`src/rtl/lsu_mem_adapter.sv`:
```
// Load/store adapter in front of memory_unit.
// Word-addressed memory, sub-word stores done as read-modify-write.
module lsu_mem_adapter #(
    parameter int ADDRSIZE = 16,
    parameter int WORDSIZE = 32
) (
    input  logic                clk,
    input  logic                rst_n,
    input  logic                req_valid,
    output logic                req_ready,
    input  logic                req_we,
    input  logic [1:0]          req_size,
    input  logic                req_unsigned,
    input  logic [31:0]         req_addr,
    input  logic [WORDSIZE-1:0] req_wdata,
    output logic                rsp_valid,
    output logic [WORDSIZE-1:0] rsp_rdata,
    output logic                rsp_err,
    output logic                mem_wren,
    output logic                mem_rden,
    output logic [ADDRSIZE-1:0] mem_addr,
    output logic [WORDSIZE-1:0] mem_d,
    input  logic [WORDSIZE-1:0] mem_q
);

    typedef enum logic [2:0] {
        S_IDLE,
        S_RD,
        S_CAP,
        S_WR,
        S_RESP
    } state_t;

    localparam logic [1:0] SZ_B = 2'b00;
    localparam logic [1:0] SZ_H = 2'b01;
    localparam logic [1:0] SZ_W = 2'b10;
    localparam logic [1:0] SZ_X = 2'b11;

    state_t              state_q, state_d;
    logic                we_q, we_d;
    logic [1:0]          size_q, size_d;
    logic                uns_q, uns_d;
    logic [1:0]          lane_q, lane_d;
    logic [ADDRSIZE-1:0] maddr_q, maddr_d;
    logic [WORDSIZE-1:0] mdata_q, mdata_d;
    logic                wren_q, wren_d;
    logic                rden_q, rden_d;
    logic                rvalid_q, rvalid_d;
    logic [WORDSIZE-1:0] rdata_q, rdata_d;
    logic                err_q, err_d;

    logic                req_bad;
    logic [7:0]          q_byte;
    logic [15:0]         q_half;
    logic [WORDSIZE-1:0] load_val;
    logic [WORDSIZE-1:0] merged;

    // Upper byte-address bits alias away by design.
    logic unused_addr_hi;
    assign unused_addr_hi = ^req_addr[31:ADDRSIZE+2];

    assign req_ready = (state_q == S_IDLE);
    assign rsp_valid = rvalid_q;
    assign rsp_rdata = rdata_q;
    assign rsp_err   = err_q;
    assign mem_wren  = wren_q;
    assign mem_rden  = rden_q;
    assign mem_addr  = maddr_q;
    assign mem_d     = mdata_q;

    // Illegal size or an access not aligned to its own size.
    always_comb begin
        req_bad = 1'b0;
        unique case (req_size)
            SZ_B: req_bad = 1'b0;
            SZ_H: req_bad = req_addr[0];
            SZ_W: req_bad = (req_addr[1:0] != 2'b00);
            SZ_X: req_bad = 1'b1;
            default: req_bad = 1'b1;
        endcase
    end

    // Lane extraction and extension of the returned word for loads.
    always_comb begin
        q_byte   = 8'h00;
        q_half   = lane_q[1] ? mem_q[31:16] : mem_q[15:0];
        load_val = mem_q;
        unique case (lane_q)
            2'd0: q_byte = mem_q[7:0];
            2'd1: q_byte = mem_q[15:8];
            2'd2: q_byte = mem_q[23:16];
            2'd3: q_byte = mem_q[31:24];
            default: q_byte = 8'h00;
        endcase
        unique case (size_q)
            SZ_B: load_val = uns_q ? {24'h0, q_byte}
                                   : {{24{q_byte[7]}}, q_byte};
            SZ_H: load_val = uns_q ? {16'h0, q_half}
                                   : {{16{q_half[15]}}, q_half};
            default: load_val = mem_q;
        endcase
    end

    // Splice the addressed byte/half of the store data into the old word.
    always_comb begin
        merged = mem_q;
        if (size_q == SZ_B) begin
            merged[{lane_q, 3'b000} +: 8] = mdata_q[7:0];
        end else if (size_q == SZ_H) begin
            if (lane_q[1]) merged[31:16] = mdata_q[15:0];
            else           merged[15:0]  = mdata_q[15:0];
        end
    end

    // Next-state and next-output logic of the request FSM.
    always_comb begin
        state_d  = state_q;
        we_d     = we_q;
        size_d   = size_q;
        uns_d    = uns_q;
        lane_d   = lane_q;
        maddr_d  = maddr_q;
        mdata_d  = mdata_q;
        wren_d   = 1'b0;
        rden_d   = 1'b0;
        rvalid_d = 1'b0;
        rdata_d  = rdata_q;
        err_d    = err_q;
        unique case (state_q)
            S_IDLE: begin
                if (req_valid) begin
                    we_d    = req_we;
                    size_d  = req_size;
                    uns_d   = req_unsigned;
                    lane_d  = req_addr[1:0];
                    maddr_d = req_addr[ADDRSIZE+1:2];
                    mdata_d = req_wdata;
                    rdata_d = '0;
                    err_d   = 1'b0;
                    if (req_bad) begin
                        err_d    = 1'b1;
                        rvalid_d = 1'b1;
                        state_d  = S_RESP;
                    end else if (req_we && req_size == SZ_W) begin
                        wren_d  = 1'b1;
                        state_d = S_WR;
                    end else begin
                        rden_d  = 1'b1;
                        state_d = S_RD;
                    end
                end
            end
            S_RD: begin
                state_d = S_CAP;
            end
            S_CAP: begin
                if (we_q) begin
                    mdata_d = merged;
                    wren_d  = 1'b1;
                    state_d = S_WR;
                end else begin
                    rdata_d  = load_val;
                    rvalid_d = 1'b1;
                    state_d  = S_RESP;
                end
            end
            S_WR: begin
                rvalid_d = 1'b1;
                state_d  = S_RESP;
            end
            S_RESP: begin
                state_d = S_IDLE;
            end
            default: begin
                state_d = S_IDLE;
            end
        endcase
    end

    // State and registered outputs; reset aborts any access in flight.
    always_ff @(posedge clk or negedge rst_n) begin
        if (!rst_n) begin
            state_q  <= S_IDLE;
            we_q     <= 1'b0;
            size_q   <= 2'b00;
            uns_q    <= 1'b0;
            lane_q   <= 2'b00;
            maddr_q  <= '0;
            mdata_q  <= '0;
            wren_q   <= 1'b0;
            rden_q   <= 1'b0;
            rvalid_q <= 1'b0;
            rdata_q  <= '0;
            err_q    <= 1'b0;
        end else begin
            state_q  <= state_d;
            we_q     <= we_d;
            size_q   <= size_d;
            uns_q    <= uns_d;
            lane_q   <= lane_d;
            maddr_q  <= maddr_d;
            mdata_q  <= mdata_d;
            wren_q   <= wren_d;
            rden_q   <= rden_d;
            rvalid_q <= rvalid_d;
            rdata_q  <= rdata_d;
            err_q    <= err_d;
        end
    end

endmodule

```
`config.mk`:
```
export PLATFORM = asap7
export DESIGN_NAME = lsu_mem_adapter
export DESIGN_NICKNAME = d
export VERILOG_FILES = /design/src/rtl/lsu_mem_adapter.sv
export SDC_FILE = /design/constraint.sdc
export NUM_CORES = 1
export LEC_CHECK = 0
export ABC_CLOCK_PERIOD_IN_PS = 220
export BUFFER_PORTS_ARGS = -buffer_cell BUFx2_ASAP7_75t_R
export CORE_MARGIN = 1
export CORE_UTILIZATION = 35
export CORNER = BC
export CTS_CLUSTER_DIAMETER = 20
export DETAILED_ROUTE_END_ITERATION = 12
export HOLD_SLACK_MARGIN = 3.0
export PLACE_DENSITY = 0.65
export SYNTH_ARGS = -nofsm -noshare
export SYNTH_HDL_FRONTEND = slang
export SYNTH_SLANG_ARGS = --single-unit
```
`constraint.sdc`:
```
# times in ps, capacitances in fF
create_clock -name clk -period 220 [get_ports clk]
set_input_delay 11 -clock clk [delete_from_list [all_inputs] [get_ports clk]]
set_output_delay 11 -clock clk [all_outputs]
set_load 1 [all_outputs]
```
# == Word level (Yosys, flattened, before mapping) ==
# Index checks and enable logic that the tools add are counted.
# word_totals
in_bits,103
output_inout_bits,85
reg_bits,93
wordCells,76
# classes
shifts,2
n_reduce_logical,11
n_addsub,1
muxes,35
eq_ne,14
# op_table
operator,count
2-to-1 mux 32 bit,8
case mux 32 bit (2 select lines),3
2-to-1 mux 16 bit,3
bitwise mux 32 bit,1
case mux 8 bit (4 select lines),1
variable shift 8 x 7 -> 32 bit (first input constant),1
indexed part select 8 x 7 -> 32 bit,1
case mux 3 bit (4 select lines),1
2-to-1 mux 1 bit,11
2-to-1 mux 3 bit,3
equality test 2 bit (second input constant),4
negator 5 -> 7 bit,1
equality test 2 x 1 -> 1 bit (second input constant),3
equality test 3 x 2 -> 1 bit (second input constant),2
logical NOT 2 bit,3
inequality test 2 bit (second input constant),3
AND reduction 3 bit,2
inequality test 4 bit (second input constant),1
case mux 1 bit (4 select lines),1
AND reduction 4 bit,1
nonzero test 2 bit,2
equality test 3 x 1 -> 1 bit (second input constant),1
logical NOT 3 bit,1
case mux 1 bit (3 select lines),1
4 further kinds,4

# == Depth between registers and ports, before layout ==
# Gate-level depths: netlist of run 1.
# depth
depth_word,6
ltp_mapped,8
mapped_depth_nobuf,5

# == Worst setup path before layout of run 1 ==
# Ideal clock, no wire load.
# synth_timing
kind,register to register
start,register lane_q[1]
end,"register rdata_q[16], in the netlist rsp_rdata[16]"
path_slack_ps,20.5
arrival_ps,184.3
t_required_ps,204.7
setup_time_ps,15.3
n_path_buf,2
stages_incl_launch_ff,8
period_less_slack_ps,199.5
cell_sequence,DFFASRHQNx1 > BUFx3 > AND2x2 > AOI211x1 > OR4x1 > BUFx3 > AO21x1 > OAI21x1
# synth_between
elab_chain_cells,6
elab_cells_between_ends,11
cone_classes,eq/ne (3); mux (7); reduce/logical (1)
# synth_lines
element,line,rtl
"start, declared",43,"logic [1:0] lane_q, lane_d;"
"start signal, assigned",200,lane_q <= lane_d;
"equality test 2 bit, or another cell as far along",88,unique case (lane_q)
case mux 8 bit (4 select lines),88,
2-to-1 mux 32 bit,96,"SZ_B: load_val = uns_q ? {24'h0, q_byte}"
case mux 32 bit (2 select lines) (*),95,unique case (size_q)
2-to-1 mux 32 bit (*),157,if (we_q) begin
case mux 32 bit (2 select lines) (*),129,unique case (state_q)
"end signal, assigned",206,rdata_q <= rdata_d;
"end, declared",49,"logic [WORDSIZE-1:0] rdata_q, rdata_d;"
# Every way passes the cells marked *; elsewhere a longest branch is shown, timed or not. The select of a mux whose other input is x is not followed.
# A chain may end at the register's enable or synchronous reset.

# == Worst setup path after layout of run 1 ==
# layout_timing
start,register size_q[0]
end,"register mdata_q[18], in the netlist mem_d[18]"
# layout_between
elab_chain_cells,5
elab_cells_between_ends,6
cone_classes,eq/ne (1); mux (4); reduce/logical (1)
# layout_lines
element,line,rtl
"start, declared",41,"logic [1:0] size_q, size_d;"
"start signal, assigned",198,size_q <= size_d;
equality test 2 x 1 -> 1 bit,109,end else if (size_q == SZ_H) begin
2-to-1 mux 32 bit,109,
2-to-1 mux 32 bit (*),107,if (size_q == SZ_B) begin
2-to-1 mux 32 bit (*),157,
case mux 32 bit (2 select lines) (*),129,
"end signal, assigned",202,mdata_q <= mdata_d;
"end, declared",45,"logic [WORDSIZE-1:0] mdata_q, mdata_d;"
# Marks and branches as above.

==> impl_metrics.yaml, run 1 <==
routing:
  highest_layer: "M5"
  wl_mm: 2.56
  m3WireLength_mm: 1.27
  viasPerCell: 6.56
  wl_m2_um: 920
  remaining_drc_errors: 0
  vias: 8201
  drt_iter0_markers: 170
  antenna_left: 0
  drt_pass1_iterations: 4
  wl_m4_um: 292
  routedWlPerCell_um: 2.05
floorplan:
  row_count: 57
  initial_core_util_pct: 35.8
  core_area_um2: 240
  design.portCount: 188
  die_x_um: 17.7
  die_height_um: 17.7
  die_area_um2: 313
status:
  status: "completed"
clock_network:
  cts_max_path_buffers: 2
  cts_inserted_buffers: 9
  root_buffer: "BUFx4"
  path_clk_slew_ps: 22
  clock-sinks: 93
  insertion_delay_ps: 51
  cts_tree: "done"
  cts.htree.levels: 3
global_route:
  grt_pass1_vias: 7529
  grt-ovfl-total: 0
  grt_max_degree: 40
  grt_pass1_wl_mm: 3.97
  grt_usage_pct: 9.78
worst_setup_path:
  worstPathMaxFanout: 12
  cp_slowest_stage_delay_ps: 62
  end_kind: "flop"
  path_cells: "INVx1 > AND2x2 > AO32x1 > OR4x1 > AOI22x1 > BUFx2"
  path_class: "reg -> reg"
  worstSetupStartpointType: "flop"
  cp.required_ps: 258
  critPathSlowestCell: "DFFASRHQNx1"
  cp_data_arrival_time_ps: 251
synthesis:
  synth-main-ff-cell: "DFFASRHQNx1"
  ys_types: 31
  synth-async-reset-ratio_pct: 100
  synth.avg_cell_area_um2: 0.132
  syn_area_um2: 86.1
  ys_warn_count: 1
  yosysSeqAreaShare_pct: 41.0
  netlist_instances: 650
  ys_ff_latch: 93
placed_design:
  routabilityCongestion: 0.575
  pre_cts_ws_ps: 16.1
  place_hpwl_mm: 1.87
  port_buffers: 173
  placed_cells: 1013
timing:
  setup-violations-final: 0
  hold_viol: 0
  skew_ps: 4.72
  min_period_ps: 213
  setup_slack_ps: 6.57
  drv_slew: 0
  holdWs_ps: 4.04
  relSlewSlack_pct: 73.7
  rsz0062_at_grt: "no"
  timing.final.crit_share_pct: 97.0
  worst_pin_slew_ps: 84.2
  fmax_mhz: 4690
  finalSetupTns_ps: 0
pwr:
  swShare_pct: 43.1
  combPwrFrac_pct: 62.2
  power_switching_w: 0.00193
  leakage_nw: 60.3
  seqPwrFrac_pct: 28.2
  ir_drop_v: 0.00954
  power_density_nw_per_um2: 36100
  p_clk_share_pct: 9.6
  intPower_w: 0.00254
final_layout:
  diodes: 0
  fin_nets: 1234
  instances_no_fill: 1250
  synthToLayoutAreaGrowth_pct: 43.8
  drive_above_1_share_pct: 45.9
worst_hold_path:
  hold_path.class: "in -> reg"
run:
  maxCapViolCount: 0
layout make-up:
cell class,instances,area [um2]
clock buffer,13,1.63
clock inverter,3,0.292
fill,1330,116
inverter,120,5.25
multi-input combinational,386,41.5
sequential,93,35.3
tap,114,3.32
tie,93,4.07
timing repair buffer,428,32.4
power groups by stage:
stage	clock, W	combinational [W]	sequential (W)
detailed placement	0	0.00245	0.00129
global route	0.000447	0.00290	0.00128
finish	0.000429	0.00278	0.00126
global placement	0	0.00244	0.00129
CTS	0.000429	0.00273	0.00127
floorplan	0	0.00190	0.00122
worst paths after layout:
check                      slack [ps]       endpoint     startpoint  cells past startpoint
max reg2reg                         7      mem_d[18]      size_q[0]                      6
min reg2reg                        38  rsp_rdata[20]  rsp_rdata[20]                      1
max                                 7      mem_d[18]      size_q[0]                      6
max in group asynchronous         179       mem_wren          rst_n                      5
min in group asynchronous           8   rsp_rdata[2]          rst_n                      5
min                                 4   rsp_rdata[0]       mem_q[0]                      5
critical path: cells and delay by family (launching register included):
| kind | cells | cell delay [ps] |
|---|---|---|
| buffers and inverters | 2 | 38 |
| and+or+nand+nor | 2 | 61 |
| AOI/OAI and AO/OA | 2 | 39 |
| DFF | 1 | 62 |
routing by layer:
metal | global-route usage [%] | up-vias
M3 | 19.8 | 615
M6 | 0 | 0
M7 | 0 | -
M4 | 3.27 | 94
M5 | 2.37 | 0
M1 | - | 3085
M2 | 22.3 | 4407
kinds of logic (layout without fill, tap and decap cells):
group,after synthesis,in the layout,synth area share (%)
other,1,93,0.0508
AOI/OAI and AO/OA,227,227,31.4
DFF,93,93,41.0
and+or+nand+nor,159,159,16.8
buffers and inverters,170,564,10.8
Yosys cell counts (all sizes together) (13+ instances only):
| cell type | number | share of area [%] |
|---|---|---|
| OAI21 | 38 | 5.1 |
| AO21 | 46 | 4.7 |
| BUF | 50 | 4.7 |
| INV | 120 | 6.1 |
| OR3 | 21 | 2.1 |
| OA21 | 30 | 3.6 |
| DFFASRHQN | 93 | 41 |
| NAND2 | 72 | 7.4 |
| OA211 | 17 | 2.3 |
| AO32 | 18 | 2.4 |
| AO221 | 13 | 2.2 |
| NOR2 | 32 | 3.3 |
| OAI22 | 25 | 4.2 |
stage by stage:
stage                     utilization (%)  cell area, um2  power (W)
final                                51.5             124    0.00447
after global routing                 51.5             124    0.00463
after CTS                            51.0             123    0.00443
after detailed placement             43.9             106    0.00374
after global placement               43.9             106    0.00372
after floorplan                         -            90.1    0.00311
flip-flops by register name, indices dropped and copies added, names as in the netlist, 2 cells and up:
signal     flops
rsp_rdata     32
state_q        3
mem_d         32
size_q         2
mem_addr      16
lane_q         2
what timing repair did:
item / CTS / global route
hold buffers: 207 / 12
endpoints found under the hold margin: 110 / 14
resized for setup: 0 / 3
setup buffers: 0 / 2
endpoints found under the setup margin: 0 / 13
layout by cell type (no fill, tap or decap):
master	count
NAND2x2	1
OA211x2	17
BUFx3	24
AO22x1	6
AND2x2	10
OA222x2	6
BUFx12	2
NAND2x1	71
AOI22x1	6
AND3x2	1
AND5x1	5
TIEHIx1	93
OR2x4	1
AND4x1	1
DFFASRHQNx1	93
OR4x1	7
AO221x1	13
AOI21x1	8
OA21x2	30
BUFx2	393
OA22x2	7
INVx5	2
BUFx4f	1
AO21x2	1
AO21x1	45
BUFx4	9
AND3x1	6
NAND3x2	1
OAI21x1	38
BUFx6f	11
BUFx8	1
AO32x1	18
OR3x1	21
OR2x2	2
AOI211x1	7
OAI22x1	25
INVx1	120
NOR2x1	32
INVx4	1
(Power assumes the default switching activity.)
==> inputs of run 2 (changes only) <==
Settings changed: ABC_AREA set to 1.
==> run 2 against run 1 <==
Synthesized cell count increased by 17%. Global-route usage decreased by 0.16 points. Utilization decreased by 2.5 points. Critical path depth increased by 1. Final cell count increased by 9.3%. Maximum frequency decreased by 0.59%. Sequential power decreased by 6%. Worst hold slack improved by 1.1 ps. Flip-flop and latch count unchanged. Combinational power increased by 26%. Clock skew decreased by 1.3 ps. Design area increased by 8.3%. Critical endpoint is now mem_d[8]. Largest cell class unchanged.
==> impl_metrics.yaml, run 2 <==
clock_network:
  cts_inserted_buffers: 9
  cts_max_path_buffers: 2
  root_buffer: "BUFx4"
  insertion_delay_ps: 50
  cts.htree.levels: 3
  cts_tree: "done"
  path_clk_slew_ps: 23
  clock-sinks: 93
timing:
  setup-violations-final: 0
  skew_ps: 3.45
  hold_viol: 0
  fmax_mhz: 4660
  worst_pin_slew_ps: 130
  drv_slew: 0
  holdWs_ps: 5.15
  relSlewSlack_pct: 59.4
  finalSetupTns_ps: 0
  min_period_ps: 215
  timing.final.crit_share_pct: 97.6
  rsz0062_at_grt: "no"
routing:
  remaining_drc_errors: 0
  m3WireLength_mm: 1.34
  wl_m4_um: 282
  drt_iter0_markers: 122
  wl_m2_um: 973
  drt_pass1_iterations: 3
  vias: 8509
  routedWlPerCell_um: 1.97
  antenna_left: 0
  wl_mm: 2.69
  viasPerCell: 6.23
placed_design:
  place_area_um2: 118
  routabilityCongestion: 0.577
  place_hpwl_mm: 2.02
  port_buffers: 173
  placed_cells: 1147
global_route:
  grt_max_degree: 31
  grt_usage_pct: 9.62
  grt-ovfl-total: 0
  grt_pass1_wl_mm: 4.22
  grt_pass1_vias: 8145
status:
  status: "completed"
worst_setup_path:
  critPathSlowestCell: "DFFASRHQNx1"
  path_class: "reg -> reg"
  r2r-start: "state_q[1]"
  worstSetupStartpointType: "flop"
  end_kind: "flop"
  cp.required_ps: 258
  cp_slowest_stage_delay_ps: 56
  path_common_cell: "AOI21x1"
  path_cells: "INVx2 > NOR2x1 > NAND2x2 > AOI21x1 > BUFx6f > AND2x2 > AOI21x1"
  cp_data_arrival_time_ps: 253
  startpoint: "state_q[1]"
  worstPathMaxFanout: 30
floorplan:
  core_area_um2: 273
  die_x_um: 18.6
  row_count: 61
  die_height_um: 18.6
  design.portCount: 188
  die_area_um2: 347
  initial_core_util_pct: 35.4
synthesis:
  synth-main-ff-cell: "DFFASRHQNx1"
  synth_top_area_cell: "DFFASRHQNx1"
  synth-async-reset-ratio_pct: 100
  ys_warn_count: 1
  post-synth-top-count-cell: "INVx1"
  synth_top_area_share_pct: 36.4
  synth.avg_cell_area_um2: 0.127
  ys_ff_latch: 93
  yosysSeqAreaShare_pct: 36.4
  synth_commonest_cells: "INVx1 (124), NAND2x1 (96), DFFASRHQNx1 (93)"
  netlist_instances: 761
  synth.top_cells.by_area: "DFFASRHQNx1 (36%), OAI21x1 (10%), NAND2x1 (8.7%), AOI21x1 (7.2%), INVx1 (5.6%)"
  ys_types: 32
  syn_area_um2: 96.7
final_layout:
  fin_nets: 1342
  synthToLayoutAreaGrowth_pct: 38.5
  mostFrequentLayoutCells: "BUFx2 (375), INVx1 (124), NAND2x1 (95)"
  drive_above_1_share_pct: 42.1
  final_common_cell: "BUFx2"
  postLayoutCellArea_um2: 134
  instances_no_fill: 1366
  diodes: 0
  fillers: 1379
pwr:
  swShare_pct: 48.8
  power_density_nw_per_um2: 37700
  report.power.total_w: 0.00505
  ir_drop_v: 0.0153
  seqPwrFrac_pct: 23.6
  p_clk_share_pct: 7.3
  combPwrFrac_pct: 69.2
  intPower_w: 0.00259
  leakage_nw: 69.7
  power_switching_w: 0.00247
run:
  maxCapViolCount: 0
worst_hold_path:
  hp-start: "mem_q[26]"
  hold_path.class: "in -> reg"
run 2: changes by cell type after synthesis, moves of 18 or more:
cell,delta
NAND2x2,+23
AOI21x1,+52
OR3x1,-21
OAI21x1,+49
AND3x1,+18
NOR2x1,+25
NAND2x1,+25
run 2: power groups by stage:
stage	combinational, W	sequential (W)	clock (W)
floorplan	0.00263	0.00118	0
global placement	0.00326	0.00121	0
detailed placement	0.00328	0.00121	0
CTS	0.00347	0.00119	0.000371
global route	0.00366	0.00120	0.000388
finish	0.00349	0.00119	0.000367
run 2: cell type report:
type                       count  area (um2)  area share [%]
tie                           93        4.07            3.04
multi-input combinational    494        51.9            38.7
sequential                    93        35.3            26.3
tap                          122        3.56            2.66
clock buffer                  10       0.991           0.740
timing repair buffer         417        31.7            23.7
clock inverter                 6       0.569           0.424
inverter                     131        5.92            4.42
run 2: final timing paths:
path	end	slack, ps	depth (start not counted)
worst max-delay path	mem_d[8]	5	7
worst min-delay path	rsp_rdata[26]	5	5
worst max register to register	mem_d[8]	5	7
worst min register to register	rsp_rdata[3]	39	1
max in group asynchronous	mem_d[26]	154	5
min in group asynchronous	mem_addr[0]	10	5
run 2: cell families (layout without fill, tap and decap cells):
family                 count (synthesis)  count (layout)  synth area share [%]
AO/OA/AOI/OAI                        258             258                  29.9
flip-flops                            93              93                  36.4
AND/OR/NAND/NOR                      236             236                  23.7
buffers and inverters                173             564                  9.93
other                                  1              93                0.0452
run 2: through the flow:
step	setup WS, ps	utilization (%)
floorplan	9.75	-
global placement	7.58	43.0
detailed placement	5.62	43.0
CTS	0.854	49.0
global route	0.456	49.1
finish	5.30	49.1
run 2: repair_timing:
action / CTS / global route
hold buffers: 201 / 0
setup endpoints to repair: 0 / 29
hold endpoints to repair: 119 / 0
setup buffers: 0 / 2
resized for setup: 0 / 1
run 2: routing by layer:
layer	vias up	track usage [%]
M6	0	0
M2	4530	21.8
M5	2	2.26
M3	587	20.1
M1	3300	-
M4	90	2.77
M7	-	0
run 2: worst max-delay path: cells and delay by family, from the launching register on:
family | cells | cell delay, ps
DFF | 1 | 56
buffers and inverters | 2 | 42
and+or+nand+nor | 3 | 65
AOI/OAI and AO/OA | 2 | 27
==> inputs of run 3 (changes only) <==
Settings changed: ABC_CLOCK_PERIOD_IN_PS 220 to 280, CTS_BUF_LIST set to BUFx4_ASAP7_75t_R BUFx8_ASAP7_75t_R, SETUP_SLACK_MARGIN set to 15.0.
Clock period 220 ps to 280 ps, I/O delays scaled along.
==> run 3 against run 2 <==
Power shrank 21%. Sequential power shrank 20%. Utilization shrank 0.59 points. Non-clock buffer count shrank 12. Setup slack gained 21 ps. Maximum frequency shrank 15%. Critical path depth is the same. Register-to-register slack gained 21 ps. Clock skew grew 0.98 ps. Routed wire length shrank 0.86%. Clock-buffer cell count shrank 1. Via count shrank 0.34%. Largest cell class unchanged.
==> impl_metrics.yaml, run 3 (synthesized netlist as in run 2, its figures left out) <==
status:
  status: "completed"
clock_network:
  cts_resized: 0
  root_buffer: "BUFx4"
  cts_max_path_buffers: 2
  cts.htree.levels: 3
  path_clk_slew_ps: 23
  cts_tree: "done"
  cts_inserted_buffers: 9
  clock-sinks: 93
  insertion_delay_ps: 51
pwr:
  intPower_w: 0.00203
  combPwrFrac_pct: 69.0
  power_density_nw_per_um2: 30000
  swShare_pct: 48.9
  p_clk_share_pct: 7.1
  leakage_nw: 67.3
  seqPwrFrac_pct: 23.9
  ir_drop_v: 0.0102
  power_switching_w: 0.00194
timing:
  timing.final.crit_share_pct: 90.7
  setup-violations-final: 0
  holdWs_ps: 5.09
  min_period_ps: 254
  relSlewSlack_pct: 64.9
  fmax_mhz: 3940
  drv_slew: 0
  rsz0062_at_grt: "no"
  hold_viol: 0
  skew_ps: 4.43
  finalSetupTns_ps: 0
  worst_pin_slew_ps: 112
global_route:
  grt-ovfl-total: 0
  grt_pass1_wl_mm: 4.17
  grt_pass1_vias: 8169
  grt_max_degree: 54
  grt_usage_pct: 9.53
final_layout:
  fin_nets: 1330
  mostFrequentLayoutCells: "BUFx2 (382), INVx1 (124), NAND2x1 (96)"
  diodes: 0
  fillers: 1472
  synthToLayoutAreaGrowth_pct: 36.8
  drive_above_1_share_pct: 41.5
  final_common_cell: "BUFx2"
routing:
  m3WireLength_mm: 1.34
  antenna_left: 0
  wl_mm: 2.66
  routedWlPerCell_um: 1.97
  wl_m4_um: 271
  drt_pass1_iterations: 4
  drt_iter0_markers: 109
  remaining_drc_errors: 0
  viasPerCell: 6.26
  wl_m2_um: 969
  vias: 8480
worst_setup_path:
  crit_buf_inv: 1
  path_common_cell: "NAND2x1"
  cp.depth: 7
  worstPathMaxFanout: 16
  reg2reg_depth: 7
  cp_data_arrival_time_ps: 294
  cpLargestDelayFamily: "simple AND/OR/NAND/NOR gates"
  cp_slowest_stage_delay_ps: 61
  end_kind: "flop"
  path_cells: "NAND2x1 > NOR2x1 > NAND2x1 > OA21x2 > NAND2x1 > AOI21x1 > BUFx2"
  worstSetupStartpointType: "flop"
  path_class: "reg -> reg"
  cp.required_ps: 320
  critPathSlowestCell: "DFFASRHQNx1"
placed_design:
  routabilityCongestion: 0.580
  port_buffers: 173
  place_hpwl_mm: 1.97
worst_hold_path:
  hold_path.class: "in -> reg"
  holdPathStages: 5
floorplan:
  die_x_um: 18.6
  design.portCount: 188
  die_area_um2: 347
  core_area_um2: 273
  initial_core_util_pct: 35.4
  row_count: 61
  die_height_um: 18.6
run:
  maxCapViolCount: 0
[run 3: path summary, 6_finish.rpt]
path                              start           end  slack, ps
min                         req_addr[0]     lane_q[0]          5
max reg2reg                   size_q[1]      mem_d[9]         26
max                           size_q[1]      mem_d[9]         26
min reg2reg                rsp_rdata[3]  rsp_rdata[3]         39
min in group asynchronous         rst_n      mem_wren          8
max in group asynchronous         rst_n     mem_d[24]        231
[run 3: per-layer routing]
layer	part of all wire, %	GRT usage, %
M2	36	21.2
M7	0	0
M3	50	20.1
M4	10	3.07
M6	0	0
M5	2.9	2.07
[run 3: power by group through the flow]
stage	Sequential, W	Clock [W]	Combinational [W]
3_5_place_dp	0.000970	0	0.00246
4_1_cts	0.000954	0.000287	0.00271
5_1_grt	0.000960	0.000300	0.00286
3_3_place_gp	0.000967	0	0.00244
6_report	0.000948	0.000284	0.00274
2_1_floorplan	0.000927	0	0.00206
[run 3: layout make-up]
| cell class | instances | area (um2) | share of cell area [%] |
|---|---|---|---|
| clock buffers | 9 | 0.919 | 0.694 |
| multi-input cells | 494 | 51.8 | 39.2 |
| tie cells | 93 | 4.07 | 3.07 |
| clock inverters | 7 | 0.787 | 0.595 |
| flip-flops and latches | 93 | 35.3 | 26.6 |
| inverters | 131 | 5.92 | 4.47 |
| well taps | 122 | 3.56 | 2.69 |
| repair buffers | 405 | 30.0 | 22.7 |
[run 3: per-stage QoR]
stage / instance area [um2] / util (%) / setup WS [ps] / power, W / std cells
2_1_floorplan: 101 / - / 69.7 / 0.00299 / 853
3_3_place_gp: 115 / 42.1 / 43.5 / 0.00341 / 1125
3_5_place_dp: 115 / 42.1 / 41.7 / 0.00343 / 1125
4_1_cts: 132 / 48.4 / 26.0 / 0.00395 / 1350
5_1_grt: 132 / 48.5 / 17.2 / 0.00412 / 1354
6_report: 132 / 48.5 / 26.0 / 0.00397 / 1354
[run 3: what timing repair did]
item,CTS,global route
setup endpoints to repair,0,1
hold buffers,209,0
hold endpoints to repair,117,0
setup buffers,0,4
[run 3: worst reg2reg max path, stage by stage, from the launching register on]
cell and delay [ps]:
DFFASRHQNx1 61, NAND2x1 37, NOR2x1 23, NAND2x1 53
OA21x2 40, NAND2x1 8, AOI21x1 8, BUFx2 14
